**src/rtl/debug_step_ctrl_pkg.sv**
```systemverilog
// Shared types and constants for the debug step controller.
//   dbg_state_t    : controller state encoding (HALT/RUN/STEP/BREAK)
//   DB_CYC_DEFAULT : default debounce length (~12 ms at 4.19 MHz)
//   step_load()    : burst length loaded on STEP entry (0 treated as 1)
package debug_step_ctrl_pkg;

  localparam int unsigned DB_CYC_DEFAULT = 50000;
  localparam int unsigned STEP_W         = 8;
  localparam int unsigned ADDR_W         = 16;

  typedef enum logic [1:0] {
    HALT  = 2'b00,
    RUN   = 2'b01,
    STEP  = 2'b10,
    BREAK = 2'b11
  } dbg_state_t;

  // A requested count of zero still executes one cycle.
  function automatic logic [STEP_W-1:0] step_load(input logic [STEP_W-1:0] n);
    return (n == STEP_W'(0)) ? STEP_W'(1) : n;
  endfunction

endpackage

```
**src/rtl/debug_step_ctrl_debouncer.sv**
```systemverilog
// Two-flop synchronizer followed by a stable-count debouncer.
//   clk, rst : clock, asynchronous active-low reset
//   din      : raw asynchronous input
//   dout     : debounced level, changes after DB_CYC consecutive differing cycles
module debug_step_ctrl_debouncer
  import debug_step_ctrl_pkg::*;
#(
  parameter int unsigned DB_CYC  = DB_CYC_DEFAULT,
  parameter logic        RST_VAL = 1'b0
) (
  input  logic clk,
  input  logic rst,
  input  logic din,
  output logic dout
);

  localparam int unsigned CW = $clog2(DB_CYC + 1);

  logic          sync1_q;
  logic          sync2_q;
  logic [CW-1:0] cnt_q;

  // Counter runs only while the synchronized level disagrees with the output.
  always_ff @(posedge clk or negedge rst) begin
    if (!rst) begin
      sync1_q <= RST_VAL;
      sync2_q <= RST_VAL;
      dout    <= RST_VAL;
      cnt_q   <= '0;
    end else begin
      sync1_q <= din;
      sync2_q <= sync1_q;
      if (sync2_q == dout) begin
        cnt_q <= '0;
      end else if (cnt_q == CW'(DB_CYC - 1)) begin
        dout  <= sync2_q;
        cnt_q <= '0;
      end else begin
        cnt_q <= cnt_q + CW'(1);
      end
    end
  end

endmodule

```
**src/rtl/debug_step_ctrl.sv**
```systemverilog
// Debug run/step/breakpoint controller producing a datapath clock enable.
//   clk, rst   : clock, asynchronous active-low reset
//   step_key_n : raw step pushbutton (active-low)
//   run_sw     : raw run switch (1 = free-run)
//   step_cnt   : datapath cycles per step press (0 means 1)
//   bp_en, bp_addr, pc : breakpoint enable/address and current pc
//   cpu_en     : datapath clock enable (combinational)
//   state      : controller state
//   bp_hit     : high while in BREAK
//   step_done  : one-cycle pulse after a step burst completes
module debug_step_ctrl
  import debug_step_ctrl_pkg::*;
#(
  parameter int unsigned DB_CYC = DB_CYC_DEFAULT
) (
  input  logic              clk,
  input  logic              rst,
  input  logic              step_key_n,
  input  logic              run_sw,
  input  logic [STEP_W-1:0] step_cnt,
  input  logic              bp_en,
  input  logic [ADDR_W-1:0] bp_addr,
  input  logic [ADDR_W-1:0] pc,
  output logic              cpu_en,
  output logic [1:0]        state,
  output logic              bp_hit,
  output logic              step_done
);

  logic              key_db;
  logic              run_db;
  logic              key_db_prev_q;
  logic              press_q;
  logic              bp_match;
  dbg_state_t        state_q;
  dbg_state_t        state_d;
  logic [STEP_W-1:0] remain_q;
  logic [STEP_W-1:0] remain_d;

  debug_step_ctrl_debouncer #(.DB_CYC(DB_CYC), .RST_VAL(1'b1)) u_key_db (
    .clk  (clk),
    .rst  (rst),
    .din  (step_key_n),
    .dout (key_db)
  );

  debug_step_ctrl_debouncer #(.DB_CYC(DB_CYC), .RST_VAL(1'b0)) u_run_db (
    .clk  (clk),
    .rst  (rst),
    .din  (run_sw),
    .dout (run_db)
  );

  // Press pulse on the debounced falling edge only.
  always_ff @(posedge clk or negedge rst) begin
    if (!rst) begin
      key_db_prev_q <= 1'b1;
      press_q       <= 1'b0;
    end else begin
      key_db_prev_q <= key_db;
      press_q       <= key_db_prev_q & ~key_db;
    end
  end

  // State register plus registered status flags.
  always_ff @(posedge clk or negedge rst) begin
    if (!rst) begin
      state_q   <= HALT;
      remain_q  <= '0;
      bp_hit    <= 1'b0;
      step_done <= 1'b0;
    end else begin
      state_q   <= state_d;
      remain_q  <= remain_d;
      bp_hit    <= (state_d == BREAK);
      step_done <= (state_q == STEP) && (remain_q <= STEP_W'(1));
    end
  end

  // Next-state logic; run switch always wins over a press.
  always_comb begin
    state_d  = state_q;
    remain_d = remain_q;
    case (state_q)
      HALT: begin
        if (run_db) begin
          state_d = RUN;
        end else if (press_q) begin
          state_d  = STEP;
          remain_d = step_load(step_cnt);
        end
      end
      RUN: begin
        if (!run_db) begin
          state_d = HALT;
        end else if (bp_match) begin
          state_d = BREAK;
        end
      end
      STEP: begin
        // Burst runs to completion regardless of other inputs.
        remain_d = remain_q - STEP_W'(1);
        if (remain_q <= STEP_W'(1)) begin
          state_d = HALT;
        end
      end
      BREAK: begin
        if (!run_db) begin
          state_d = HALT;
        end else if (press_q) begin
          state_d  = STEP;
          remain_d = step_load(step_cnt);
        end
      end
      default: state_d = HALT;
    endcase
  end

  // Enable is combinational so the matching pc never gets a datapath cycle.
  always_comb begin
    bp_match = bp_en && (pc == bp_addr);
    cpu_en   = 1'b0;
    case (state_q)
      STEP:    cpu_en = 1'b1;
      RUN:     cpu_en = ~bp_match;
      default: cpu_en = 1'b0;
    endcase
  end

  assign state = state_q;

endmodule
```
**config.mk**
```make
export PLATFORM = asap7
export DESIGN_NAME = debug_step_ctrl
export DESIGN_NICKNAME = d
export VERILOG_FILES = /design/src/rtl/debug_step_ctrl_pkg.sv /design/src/rtl/debug_step_ctrl_debouncer.sv /design/src/rtl/debug_step_ctrl.sv
export SDC_FILE = /design/constraint.sdc
export NUM_CORES = 1
export LEC_CHECK = 0
export BUFFER_PORTS_ARGS = -buffer_cell BUFx2_ASAP7_75t_R
export CORE_MARGIN = 0.5
export CORE_UTILIZATION = 55
export CORNER = TC
export CTS_BUF_LIST = BUFx16f_ASAP7_75t_R
export DETAILED_ROUTE_END_ITERATION = 12
export PLACE_DENSITY = 0.81
export SYNTH_ARGS = -nofsm -noshare
export SYNTH_HDL_FRONTEND = slang
export SYNTH_SLANG_ARGS = --single-unit
```
**constraint.sdc**
```tcl
# times in ps, capacitances in fF
create_clock -name clk -period 335 [get_ports clk]
set_input_delay 33.5 -clock clk [delete_from_list [all_inputs] [get_ports clk]]
set_output_delay 33.5 -clock clk [all_outputs]
set_load 2 [all_outputs]
```
**asap7_excerpts/config.mk**
```make
# From asap7/config.mk (excerpt)
# The design's config.mk overrides what is set with ?=.
export DONT_USE_CELLS          = *x1p*_ASAP7* *xp*_ASAP7*
export DONT_USE_CELLS          += SDF* ICG*
export IO_PLACER_H             ?= M4
export IO_PLACER_V             ?= M5
export PLACE_DENSITY ?= 0.60
export MIN_ROUTING_LAYER       ?= M2
export MIN_CLK_ROUTING_LAYER   ?= M4
export MAX_ROUTING_LAYER       ?= M7
```
**asap7_excerpts/tech.lef**
```lef
# From asap7/lef/asap7_tech_1x_201209.lef (excerpt)
LAYER M2
  TYPE ROUTING ;
  DIRECTION HORIZONTAL ;
  WIDTH 0.018 ;
  PITCH 0.045 0.036 ;
END M2
LAYER M3
  TYPE ROUTING ;
  DIRECTION VERTICAL ;
  PITCH 0.036 ;
  WIDTH 0.018 ;
END M3
LAYER M4
  TYPE ROUTING ;
  DIRECTION HORIZONTAL ;
  PITCH 0.048 ;
  WIDTH 0.024 ;
END M4
LAYER M5
  TYPE ROUTING ;
  DIRECTION VERTICAL ;
  PITCH 0.048 ;
  WIDTH 0.024 ;
END M5
LAYER M6
  TYPE ROUTING ;
  DIRECTION HORIZONTAL ;
  PITCH 0.064 ;
  WIDTH 0.032 ;
END M6
LAYER M7
  TYPE ROUTING ;
  DIRECTION VERTICAL ;
  PITCH 0.064 ;
  WIDTH 0.032 ;
  TYPE ROUTING ;
  DIRECTION VERTICAL ;
END M7
# From asap7/lef/asap7sc7p5t_28_R_1x_220121a.lef (excerpt)
SITE asap7sc7p5t
  CLASS CORE ;
  SIZE 0.054 BY 0.270 ;
END asap7sc7p5t
```
**asap7_excerpts/setRC.tcl**
```tcl
# From asap7/setRC.tcl (excerpt)
# Resistance in kohm and capacitance in fF, per um of wire. Final timing uses extracted values instead.
set_layer_rc -layer M2 -resistance 4.62311E-02 -capacitance 1.84542E-01
set_layer_rc -layer M3 -resistance 3.63251E-02 -capacitance 1.53955E-01
set_layer_rc -layer M4 -resistance 2.03083E-02 -capacitance 1.89434E-01
set_layer_rc -layer M5 -resistance 1.93005E-02 -capacitance 1.71593E-01
set_layer_rc -layer M6 -resistance 1.18619E-02 -capacitance 1.76146E-01
set_layer_rc -layer M7 -resistance 1.25311E-02 -capacitance 1.47030E-01
set_wire_rc -signal -resistance 3.23151E-02 -capacitance 1.73323E-01
set_wire_rc -clock -resistance 5.13971E-02 -capacitance 1.44549E-01
```
**asap7_excerpts/cells.lib**
```liberty
/* An excerpt, not the whole library; the values are those that the flow read. Cells: for some kinds
   of gate, the type with the most total area after synthesis of run 1. Some cells of the worst
   setup path after synthesis of run 1 are included. Delay tables are given for some arcs of that
   path, cut to the rows and columns near its slews and loads. Of an arc's conditions, only those
   that set its delay on the path are kept. Further tables are examples, with their first few index
   points only. Units and nominal conditions, the same in each file, are given once. Other cells,
   attributes and tables are omitted. */
/* asap7/lib/NLDM/asap7sc7p5t_SEQ_RVT_TT_nldm_220123.lib */
library (asap7sc7p5t_SEQ_RVT_TT_nldm_220123) {
  delay_model : table_lookup;
  capacitive_load_unit (1,ff);
  leakage_power_unit : "1pW";
  time_unit : "1ps";
  voltage_unit : "1V";
  nom_temperature : 25;
  nom_voltage : 0.7;
  operating_conditions (PVT_0P7V_25C) {
    process : 1;
    temperature : 25;
    voltage : 0.7;
  }
  lu_table_template (delay_template_7x7) {
    variable_1 : input_net_transition;
    variable_2 : total_output_net_capacitance;
  }
  power_lut_template (passive_power_template_7x1) {
    variable_1 : input_transition_time;
  }
  cell (DFFASRHQNx1_ASAP7_75t_R) {
    area : 0.37908;
    leakage_power () {
      value : 288.555;
    }
    pin (QN) {
      direction : output;
      function : "IQN";
      max_capacitance : 46.08;
      timing () {
        related_pin : "CLK";
        timing_sense : non_unate;
        timing_type : rising_edge;
        cell_fall (delay_template_7x7) {
          index_1 ("5, 10, 20");
          index_2 ("2.88, 5.76, 11.52");
          values ( \
            "67.2161, 80.6453, 102.26", \
            "68.9454, 82.3745, 103.994", \
            "72.3062, 85.7377, 107.359" \
          );
        }
      }
    }
    pin (CLK) {
      direction : input;
      capacitance : 0.462899;
      internal_power () {
        when : "(!D * !RESETN * !SETN * !QN)";
        rise_power (passive_power_template_7x1) {
          index_1 ("5, 10, 20");
          values ( \
            "0.267014, 0.264108, 0.259228" \
          );
        }
      }
    }
    pin (D) {
      direction : input;
      capacitance : 0.561679;
    }
    pin (RESETN) {
      direction : input;
      capacitance : 0.73979;
    }
    pin (SETN) {
      direction : input;
      capacitance : 1.07945;
    }
    ff (IQN,IQNN) {
      clear : "!SETN";
      clocked_on : "CLK";
      next_state : "!D";
      preset : "!RESETN";
    }
  }
}
/* asap7/lib/NLDM/asap7sc7p5t_SIMPLE_RVT_TT_nldm_211120.lib.gz */
library (asap7sc7p5t_SIMPLE_RVT_TT_nldm_211120) {
  lu_table_template (delay_template_7x7_x1) {
    variable_1 : input_net_transition;
    variable_2 : total_output_net_capacitance;
  }
  cell (AND2x4_ASAP7_75t_R) {
    area : 0.1458;
    pin (Y) {
      direction : output;
      function : "(A * B)";
      max_capacitance : 184.32;
      timing () {
        related_pin : "B";
        timing_sense : positive_unate;
        timing_type : combinational;
        cell_rise (delay_template_7x7_x1) {
          index_1 ("10, 20");
          index_2 ("2.88, 5.76");
          values ( \
            "20.1789, 23.7591", \
            "23.3771, 26.9482" \
          );
        }
      }
    }
    pin (A) {
      direction : input;
      capacitance : 1.02282;
    }
    pin (B) {
      direction : input;
      capacitance : 0.986417;
    }
  }
  cell (AND3x1_ASAP7_75t_R) {
    area : 0.08748;
    leakage_power () {
      value : 100.76;
    }
    pin (Y) {
      direction : output;
      function : "(A * B * C)";
      max_capacitance : 46.08;
    }
    pin (A) {
      direction : input;
      capacitance : 0.589755;
    }
    pin (B) {
      direction : input;
      capacitance : 0.553015;
    }
    pin (C) {
      direction : input;
      capacitance : 0.55229;
    }
  }
  cell (OR4x1_ASAP7_75t_R) {
    area : 0.10206;
    leakage_power () {
      value : 88.8269;
    }
    pin (Y) {
      direction : output;
      function : "(A) + (B) + (C) + (D)";
      max_capacitance : 46.08;
      timing () {
        related_pin : "D";
        timing_sense : positive_unate;
        timing_type : combinational;
        cell_fall (delay_template_7x7_x1) {
          index_1 ("40, 80");
          index_2 ("1.44, 2.88, 5.76, 11.52");
          values ( \
            "47.0284, 53.5922, 64.6341, 84.3385", \
            "52.0525, 58.8766, 70.0989, 89.9795" \
          );
        }
      }
    }
    pin (A) {
      direction : input;
      capacitance : 0.596175;
    }
    pin (B) {
      direction : input;
      capacitance : 0.551855;
    }
    pin (C) {
      direction : input;
      capacitance : 0.547777;
    }
    pin (D) {
      direction : input;
      capacitance : 0.567232;
    }
  }
  cell (OR5x1_ASAP7_75t_R) {
    area : 0.11664;
    pin (Y) {
      direction : output;
      function : "(A) + (B) + (C) + (D) + (E)";
      max_capacitance : 46.08;
      timing () {
        related_pin : "D";
        timing_sense : positive_unate;
        timing_type : combinational;
        cell_fall (delay_template_7x7_x1) {
          index_1 ("20, 40");
          index_2 ("2.88, 5.76");
          values ( \
            "59.6515, 71.5095", \
            "63.1926, 75.0521" \
          );
        }
      }
      timing () {
        related_pin : "E";
        timing_sense : positive_unate;
        timing_type : combinational;
        cell_fall (delay_template_7x7_x1) {
          index_1 ("10, 20, 40");
          index_2 ("0.72, 1.44, 2.88");
          values ( \
            "46.5301, 51.051, 58.3369", \
            "48.4148, 52.9409, 60.2208", \
            "51.6454, 56.1852, 63.4548" \
          );
        }
      }
    }
    pin (A) {
      direction : input;
      capacitance : 0.516661;
    }
    pin (B) {
      direction : input;
      capacitance : 0.469667;
    }
    pin (C) {
      direction : input;
      capacitance : 0.468006;
    }
    pin (D) {
      direction : input;
      capacitance : 0.468636;
    }
    pin (E) {
      direction : input;
      capacitance : 0.505944;
    }
  }
  cell (XOR2x2_ASAP7_75t_R) {
    area : 0.16038;
    pin (Y) {
      direction : output;
      function : "(A * !B) + (!A * B)";
      max_capacitance : 92.16;
      timing () {
        related_pin : "B";
        timing_sense : negative_unate;
        timing_type : combinational;
        when : "A";
        cell_rise (delay_template_7x7_x1) {
          index_1 ("10, 20, 40");
          index_2 ("1.44, 2.88");
          values ( \
            "34.2749, 38.0655", \
            "37.7394, 41.5295", \
            "43.6157, 47.4716" \
          );
        }
      }
    }
    pin (A) {
      direction : input;
      capacitance : 0.920837;
    }
    pin (B) {
      direction : input;
      capacitance : 0.972031;
    }
  }
}
```
# Cells and area after synthesis of run 1, for the excerpt's cell types
# synth_cell_usage
lib_cell	n	total_area_um2
DFFASRHQNx1	52	19.712
AND3x1	33	2.887
OR4x1	22	2.245
XOR2x2	13	2.085
OR5x1	3	0.350
AND2x4	1	0.146
other types (21)	157	13.530
all cells	281	40.955

# Slew, load and delay along the worst setup path after synthesis of run 1
# No wires, ideal clock.
# synth_path_start
kind	register to register
launch_clk_at_ps	0.0
# synth_path_arcs
lib_cell	arc	edges	in_slew_ps	load_fF	arc_delay_ps
DFFASRHQNx1	CLK -> QN	rise -> fall	0.0	3.51	68.4
OR4x1	D -> Y	fall -> fall	42.1	4.45	59.9
OR5x1	D -> Y	fall -> fall	38.9	3.68	66.3
OR5x1	E -> Y	fall -> fall	36.8	1.51	56.0
XOR2x2	B -> Y	fall -> rise	22.2	0.99	37.2
AND2x4	B -> Y	rise -> rise	10.8	0.56	17.6
# synth_capture
arrival_time_ps	305.4
t_required_ps	316.5
setup_slack_ps	11.2

==> flow_summary.ini, run 1 <==
[status]
status = complete, no violations

[final_layout]
final_nets = 436
drive_gt1_share_pct = 27.55
diodes = 0
syn_to_final_growth_pct = 23.71
area.sequential_um2 = 19.71
fillers = 369
layout_common_cells = DFFASRHQNx1 (52), TIEHIx1 (52), BUFx2 (51)
multi_input_area_um2 = 19.09

[detailed_routing]
drtIter0Drc = 65
wl_um = 678
drc_errors = 0
vias_per_cell = 6.515
wl_per_cell_um = 1.493
vias = 2958
dr.pass1.iters = 4
ant_nets = 0

[critical_path]
path_class = flop to output pin
crit_fanout = 8
reg2reg_to = u_run_db.cnt_q[15]$_DFF_PN0_
cp.required_ps = 302
timing.rr.start = u_run_db.cnt_q[1]$_DFF_PN0_
critPathLaunchType = flop
rrSetupSlack_ps = 30
rr_worst_depth = 5
worstPathArrival_ps = 272
cp-end-kind = output pin

[timing]
slew_viol_final = 0
skew_ps = 4.214
max_freq_mhz = 3272
finalSetupViolCount = 0
rsz0062_at_grt = no
min_period_ps = 305.7
finalHoldViolCount = 0
min_period_over_period_pct = 91.24
setup_tns_ps = 0
finalWorstSetupSlack_ps = 29.34
slew_headroom_pct = 67.29
tightest_slew_ps = 104.7

[clocking]
htreeDepth = 2
numCtsBuffers = 5
cts_root_buf = BUFx16f
clk_pin_slew_worst_paths_ps = 12
clock_latency_ps = 42
cts_tree = done
cts_buffer_depth = 2
cts.sinks = 52

[yosys]
ys_seq_area_share_pct = 48.13
avgSynthCellArea_um2 = 0.1457
synth-warning-count = 1
netlist_instances = 281
ys_ff_latch = 52
synth.distinct_cells = 27
syn-cell-area_um2 = 40.96

[floorplanning]
die-height_um = 9.629
num_rows = 31
core_um2 = 71.86
fp.dieW_um = 9.629
dieArea_um2 = 92.72
start_util_pct = 56.99
io_pins = 50

[place]
portBuffers = 49
place_congestion = 0.5571
hpwl_um = 523.1
dpl_worst_slack_ps = 31.94

[pwr]
cellPowerDensity_mw_per_mm2 = 6445
p_leak_nw = 36.99
ir_worst_vdd_mv = 3.011

[grt]
gr-total-overflow = 0
grt_start_max_net_pins = 37
grt_pass1_wl_um = 1122
grt_pass1_vias = 2752
grtUsageTotal_pct = 9.523

[flow_run]
drv_cap = 0

[worst_hold_path]
hp-class = primary input to asynchronous set/reset pin
[flip-flops by register name, indices dropped and copies added (netlist names)]
name	cells
u_run_db.cnt_q	16
u_key_db.sync1_q	1
u_run_db.dout	1
remain_q	8
u_run_db.sync1_q	1
u_key_db.dout	1
u_key_db.cnt_q	16
bp_hit	1
press_q	1
u_key_db.sync2_q	1
key_db_prev_q	1
step_done	1
state	2
u_run_db.sync2_q	1
[timing repair]
| item | in CTS | in global routing |
|---|---|---|
| resized for setup | 0 | 0 |
| hold buffers | 2 | 0 |
| hold endpoints to repair | 2 | 0 |
| setup buffers | 0 | 0 |
[final cells by class]
class	count	area share (%)
clock buffer	5	3.165
clock inverter	3	0.3741
inverter	40	3.453
multi-input combinational	183	37.67
sequential	52	38.91
tap	62	3.568
tie	52	4.489
timing repair buffer	57	8.374
[report_power, final]
part	leakage, nW	switching (W)	internal [W]	total (W)
combinational	26.3	0.0000185	0.0000177	0.0000362
clock	2.74	0.0000670	0.000106	0.000173
sequential	7.96	0.00000217	0.000115	0.000118
[layer usage]
layer	vias up	share of wire, %	track usage [%]	routed length, um
M3	194	53	20.08	359
M2	1581	34	21.37	232
M7	-	0	0	0
M6	0	0	0	0
M1	1138	-	-	-
M5	0	4.0	2.691	27
M4	45	8.6	2.499	58
[synthesized netlist by cell type]
cell	instances	area share, %
AND2x2	11	2.3
AND2x4	1	0.36
AND3x1	33	7.0
AND4x1	1	0.25
AND5x1	1	0.28
AO21x1	10	2.1
AO222x2	1	0.43
AO22x1	3	0.96
AO32x1	2	0.57
AOI21x1	3	0.85
AOI22x1	5	1.8
BUFx2	5	0.89
DFFASRHQNx1	52	48
INVx1	40	4.3
NAND2x1	25	5.3
NOR2x1	1	0.21
OA211x2	2	0.57
OA21x2	4	1.0
OAI21x1	9	2.6
OAI22x1	5	1.8
OR2x2	7	1.5
OR3x1	17	3.6
OR4x1	22	5.5
OR5x1	3	0.85
TIEHIx1	1	0.11
XNOR2x2	4	1.6
XOR2x2	13	5.1
[critical path, stage by stage (launching register included)]
cell,delay [ps]
DFFASRHQNx1,73
INVx1,39
AND2x2,42
OR4x1,36
OA21x2,18
BUFx2,21
[cells by family (layout without fill, tap and decap cells)]
family,after synthesis,after routing,synth area share [%]
AOI/OAI and AO/OA,44,44,12.64
and+or+nand+nor,122,122,27.31
buffers and inverters,45,105,5.162
xor gates and xnor gates,17,17,6.657
DFF,52,52,48.13
other,1,52,0.1068
[stage by stage]
stage	hold slack [ps]	utilization (%)	instances	power [W]	cell area, um2
2_1_floorplan	6.832	-	332	0.0001395	43.19
3_3_place_gp	38.95	67.80	444	0.0001550	48.73
3_5_place_dp	39.08	67.80	444	0.0001555	48.73
4_1_cts	0.4310	70.50	454	0.0003291	50.67
5_1_grt	0.7344	70.50	454	0.0003353	50.67
6_report	0.3225	70.50	454	0.0003266	50.67
[worst max path at each step]
stage | end | depth (start not counted) | slack (ps) | start
2_1_floorplan | u_key_db.cnt_q[15]$_DFF_PN0_ | 5 | 11 | u_key_db.cnt_q[0]$_DFF_PN0_
3_3_place_gp | u_run_db.cnt_q[15]$_DFF_PN0_ | 5 | 36 | u_run_db.cnt_q[1]$_DFF_PN0_
3_5_place_dp | u_run_db.cnt_q[15]$_DFF_PN0_ | 5 | 32 | u_run_db.cnt_q[1]$_DFF_PN0_
4_1_cts | u_run_db.cnt_q[15]$_DFF_PN0_ | 5 | 29 | u_run_db.cnt_q[1]$_DFF_PN0_
5_1_grt | u_run_db.cnt_q[15]$_DFF_PN0_ | 5 | 21 | u_run_db.cnt_q[1]$_DFF_PN0_
6_report | cpu_en | 5 | 29 | state[1]$_DFF_PN0_
(Power assumes the default switching activity.)
==> run 2: changes to the inputs <==
--- a/config.mk
+++ b/config.mk
@@ -9,7 +9,7 @@
 export CORE_MARGIN = 0.5
 export CORE_UTILIZATION = 55
 export CORNER = TC
-export CTS_BUF_LIST = BUFx16f_ASAP7_75t_R
+export CTS_BUF_LIST = BUFx4_ASAP7_75t_R BUFx8_ASAP7_75t_R
 export DETAILED_ROUTE_END_ITERATION = 12
 export PLACE_DENSITY = 0.81
 export SYNTH_ARGS = -nofsm -noshare
==> run 2 against run 1 <==
Net effect: setup slack got worse by 19 ps; count of clock-buffer cells in the layout up 2; clock skew up 0.99 ps; power down 21%; register-to-register slack worse by 3 ps; flip-flop and latch count stayed put; largest power group is now sequential cells.
==> flow_summary.ini, run 2 (synthesis gave the netlist of run 1 again) <==
[detailed_routing]
wl_per_cell_um = 1.465
dr.pass1.iters = 4
wl_um = 677
drtIter0Drc = 60
vias = 2959
drc_errors = 0
ant_nets = 0
vias_per_cell = 6.405

[grt]
gr-total-overflow = 0
grt_start_max_net_pins = 37
grtUsageTotal_pct = 9.450
grt_pass1_vias = 2801
grt_pass1_wl_um = 1126

[flow_run]
drv_cap = 0

[place]
hpwl_um = 523.1
portBuffers = 49
place_congestion = 0.5571
placed_area_um2 = 48.73
dpl_worst_slack_ps = 31.94

[clocking]
ctsHoldBuffers = 10
cts_buffer_depth = 2
cts_root_buf = BUFx4
postCtsResizedCells = 0
numCtsBuffers = 5
cts_setup_buffers = 0
cts_tree = done
cts.sinks = 52
clock_latency_ps = 59
htreeDepth = 2
clk_pin_slew_worst_paths_ps = 27

[final_layout]
layout_common_cells = BUFx2 (59), DFFASRHQNx1 (52), TIEHIx1 (52)
syn_to_final_growth_pct = 23.03
final_nets = 444
drive_gt1_share_pct = 29.00
multi_input_area_um2 = 19.09
fin_area_um2 = 50.39
fillers = 379
area.sequential_um2 = 19.71
layout_commonest_cell = BUFx2
reg.largest.list = u_key_db.cnt_q (16), u_run_db.cnt_q (16), remain_q (8)
diodes = 0

[floorplanning]
start_util_pct = 56.99
fp.dieW_um = 9.629
core_um2 = 71.86
io_pins = 50
die-height_um = 9.629
dieArea_um2 = 92.72
num_rows = 31

[critical_path]
critPathLaunchType = flop
path_class = flop to output pin
cp.required_ps = 302
crit_fanout = 8
worstPathArrival_ps = 292
rrSetupSlack_ps = 27
cp-end-kind = output pin

[timing]
finalSetupViolCount = 0
slew_headroom_pct = 67.80
tightest_slew_ps = 103.0
skew_ps = 5.204
finalHoldViolCount = 0
finalWorstSetupSlack_ps = 9.992
min_period_over_period_pct = 97.02
max_freq_mhz = 3077
slew_viol_final = 0
min_period_ps = 325.0
rsz0062_at_grt = no
setup_tns_ps = 0

[pwr]
cellPowerDensity_mw_per_mm2 = 5105
p_leak_nw = 35.95
power_w = 0.0002573
ir_worst_vdd_mv = 1.966

[worst_hold_path]
hp-class = primary input to asynchronous set/reset pin

[status]
status = complete, no violations
## run 2: changes by cell type in the layout (fill, tap and decap cells not counted), sizes merged
cell  delta
BUF     +10
INV      -2
## run 2: worst paths after layout
kind | cells after the start | to | start
worst min register to register | 1 | u_run_db.sync2_q$_DFF_PN0_ | u_run_db.sync1_q$_DFF_PN0_
worst max register to register | 5 | u_run_db.cnt_q[15]$_DFF_PN0_ | u_run_db.cnt_q[1]$_DFF_PN0_
max in group asynchronous | 4 | remain_q[1]$_DFFE_PN0P_ | rst
min in group clk | 3 | u_key_db.sync1_q$_DFF_PN1_ | step_key_n
worst min-delay path | 3 | u_key_db.sync1_q$_DFF_PN1_ | rst
worst max-delay path | 5 | cpu_en | state[1]$_DFF_PN0_
## run 2: cell type report
class | count | share of cell area [%]
well taps | 62 | 3.588
clock buffers | 7 | 1.707
flip-flops and latches | 52 | 39.12
inverters | 40 | 3.472
clock inverters | 1 | 0.1447
tie cells | 52 | 4.514
multi-input cells | 183 | 37.88
repair buffers | 65 | 9.578
## run 2: routing by layer
| layer | routed length [um] | global-route usage, % | part of all wire (%) |
|---|---|---|---|
| M3 | 360 | 20.26 | 53 |
| M6 | 0 | 0 | 0 |
| M2 | 233 | 21.72 | 34 |
| M4 | 58 | 2.317 | 8.6 |
| M5 | 25 | 1.841 | 3.7 |
| M7 | 0 | 0 | 0 |
## run 2: per-stage QoR
| step | utilization (%) | instances | hold WS (ps) |
|---|---|---|---|
| floorplan | - | 332 | 6.832 |
| global placement | 67.80 | 444 | 38.95 |
| detailed placement | 67.80 | 444 | 39.08 |
| CTS | 70.12 | 462 | 3.324 |
| global route | 70.12 | 462 | 2.630 |
| finish | 70.12 | 462 | 3.574 |
## run 2: where the power goes
group          switching (W)  internal [W]  total (W)
Sequential        0.00000216      0.000114   0.000116
Combinational      0.0000188     0.0000189  0.0000378
Clock              0.0000551     0.0000483   0.000103
Total              0.0000761      0.000181   0.000257
## run 2: worst max-delay path, cell delays in order (launching register included)
cell,delay [ps]
DFFASRHQNx1,77
INVx1,39
AND2x2,42
OR4x1,36
OA21x2,18
BUFx2,21
==> run 3: changes to the inputs <==
--- a/config.mk
+++ b/config.mk
@@ -6,7 +6,7 @@
 export NUM_CORES = 1
 export LEC_CHECK = 0
 export BUFFER_PORTS_ARGS = -buffer_cell BUFx2_ASAP7_75t_R
-export CORE_MARGIN = 0.5
+export CORE_MARGIN = 1.2
 export CORE_UTILIZATION = 55
 export CORNER = TC
 export CTS_BUF_LIST = BUFx4_ASAP7_75t_R BUFx8_ASAP7_75t_R
==> run 3 against run 2 <==
Net effect: critical path depth decreased by 1; power fell by 2.4%; sequential share of layout area increased by 0.10 points; register-to-register slack gained 7 ps; non-clock buffer count down 1; combinational power shrank 3%; flip-flop and latch count did not move; first-iteration DRC count rose by 43%; largest power group unchanged; count of clock-buffer cells in the layout shrank 1; sequential power is essentially flat; routed wire length is 6.5% higher; clock power shrank 5%.
==> flow_summary.ini, run 3 (synthesis gave the netlist of run 1 again) <==
[pwr]
p_int_w = 0.0001725
cellPowerDensity_mw_per_mm2 = 4996
p_leak_nw = 35.99
ir_worst_vdd_mv = 1.927
clkPwrFrac_pct = 39.1
pwr-share-comb_pct = 14.6
switchingPower_w = 0.00007849
p_sw_share_pct = 31.26
power.share.sequential_pct = 46.3

[timing]
finalSetupViolCount = 0
tightest_slew_ps = 102.7
finalHoldViolCount = 0
min_period_over_period_pct = 92.78
rsz0062_at_grt = no
max_freq_mhz = 3217
setup_tns_ps = 0
skew_ps = 4.499
min_period_ps = 310.8
slew_viol_final = 0
slew_headroom_pct = 67.90

[critical_path]
cp.required_ps = 302
crit_fanout = 9
path_class = flop to output pin
critPathLaunchType = flop
rr_worst_depth = 5
timing.rr.start = u_key_db.cnt_q[5]$_DFF_PN0_
worstPathArrival_ps = 277
reg2reg_to = u_key_db.cnt_q[15]$_DFF_PN0_
cp-end-kind = output pin
rrSetupSlack_ps = 34

[clocking]
htreeDepth = 2
cts_tree = done
clock_latency_ps = 58
numCtsBuffers = 5
clk_pin_slew_worst_paths_ps = 29
postCtsResizedCells = 0
cts_setup_buffers = 0
cts_buffer_depth = 2
cts_root_buf = BUFx4
cts.sinks = 52

[final_layout]
reg.largest.list = u_key_db.cnt_q (16), u_run_db.cnt_q (16), remain_q (8)
layout_commonest_cell = BUFx2
final_util_pct = 69.93
diodes = 0
drive_gt1_share_pct = 28.82
syn_to_final_growth_pct = 22.71
layout_common_cells = BUFx2 (57), DFFASRHQNx1 (52), TIEHIx1 (52)
final_nets = 443
fillers = 396

[place]
place_congestion = 0.5621
hpwl_um = 569.5
portBuffers = 49

[detailed_routing]
dr.pass1.iters = 4
vias = 2934
vias_per_cell = 6.364
wl_per_cell_um = 1.564
wl_m4_um = 58
drtIter0Drc = 86
route.m3.wl_um = 365
wl_um = 721
wl_m2_um = 249
drc_errors = 0
ant_nets = 0

[worst_hold_path]
hp-class = primary input to asynchronous set/reset pin

[status]
status = complete, no violations

[grt]
grt_pass1_vias = 2754
gr-total-overflow = 0
grt_start_max_net_pins = 32
grt_pass1_wl_um = 1200
grtUsageTotal_pct = 7.342

[floorplanning]
fp.dieW_um = 11.03
num_rows = 31
core_um2 = 71.86
io_pins = 50
die-height_um = 11.03
start_util_pct = 56.99
dieArea_um2 = 121.6

[flow_run]
drv_cap = 0
-- run 3: changes by cell type in the layout (fill, tap and decap cells not counted), sizes merged --
cell,delta
BUF,-2
INV,+1
-- run 3: worst max-delay path by stage --
stage	start	endpoint	slack (ps)	cells past startpoint
after CTS	state[0]$_DFF_PN0_	cpu_en	24	4
after global routing	state[0]$_DFF_PN0_	cpu_en	17	4
after detailed placement	u_key_db.cnt_q[1]$_DFF_PN0_	u_key_db.cnt_q[14]$_DFF_PN0_	38	6
after global placement	u_key_db.cnt_q[1]$_DFF_PN0_	u_key_db.cnt_q[15]$_DFF_PN0_	43	5
final	state[0]$_DFF_PN0_	cpu_en	24	4
after floorplan	u_key_db.cnt_q[0]$_DFF_PN0_	u_key_db.cnt_q[15]$_DFF_PN0_	11	5
-- run 3: cell type report --
cell class                      instances  area, um2  share of cell area (%)
Tap cell                               62      1.808                   3.597
Sequential cell                        52      19.71                   39.22
Clock inverter                          2     0.1750                  0.3481
Inverter                               40      1.750                   3.481
Tie cell                               52      2.274                   4.526
Multi-Input combinational cell        183      19.09                   37.97
Clock buffer                            6     0.6853                   1.364
Timing Repair Buffer                   64      4.768                   9.487
-- run 3: critical path, stage by stage, from the launching register on --
cell and delay [ps]:
DFFASRHQNx1 94, AND2x2 48, OR4x1 36, OA21x2 18
BUFx2 22
-- run 3: through the flow --
| stage | hold WS (ps) | cell area [um2] | worst slack [ps] | instances | total power [W] |
|---|---|---|---|---|---|
| floorplan | 6.832 | 43.19 | 11.16 | 332 | 0.0001395 |
| global route | 2.994 | 50.26 | 16.85 | 461 | 0.0002597 |
| global placement | 39.06 | 48.81 | 42.84 | 445 | 0.0001547 |
| finish | 2.255 | 50.26 | 24.19 | 461 | 0.0002511 |
| detailed placement | 39.03 | 48.81 | 38.21 | 445 | 0.0001552 |
| CTS | 1.964 | 50.26 | 23.55 | 461 | 0.0002532 |
-- run 3: repair_timing --
| item | CTS | global route |
|---|---|---|
| hold buffers | 8 | 0 |
| endpoints found under the setup margin | 0 | 0 |
| endpoints found under the hold margin | 23 | 0 |
-- run 3: per-layer routing --
metal  track usage [%]  share of wire (%)
M2               16.14                 35
M3               15.04                 51
M4               1.863                8.0
M5               2.843                6.5
M6                   0                  0
M7                   0                  0
-- run 3: power by group through the flow --
stage	Combinational, W	Sequential (W)	Clock, W
after CTS	0.0000367	0.000116	0.000100
after detailed placement	0.0000350	0.000120	0
after global placement	0.0000347	0.000120	0
final	0.0000368	0.000116	0.0000980
after floorplan	0.0000194	0.000120	0
after global routing	0.0000390	0.000116	0.000104
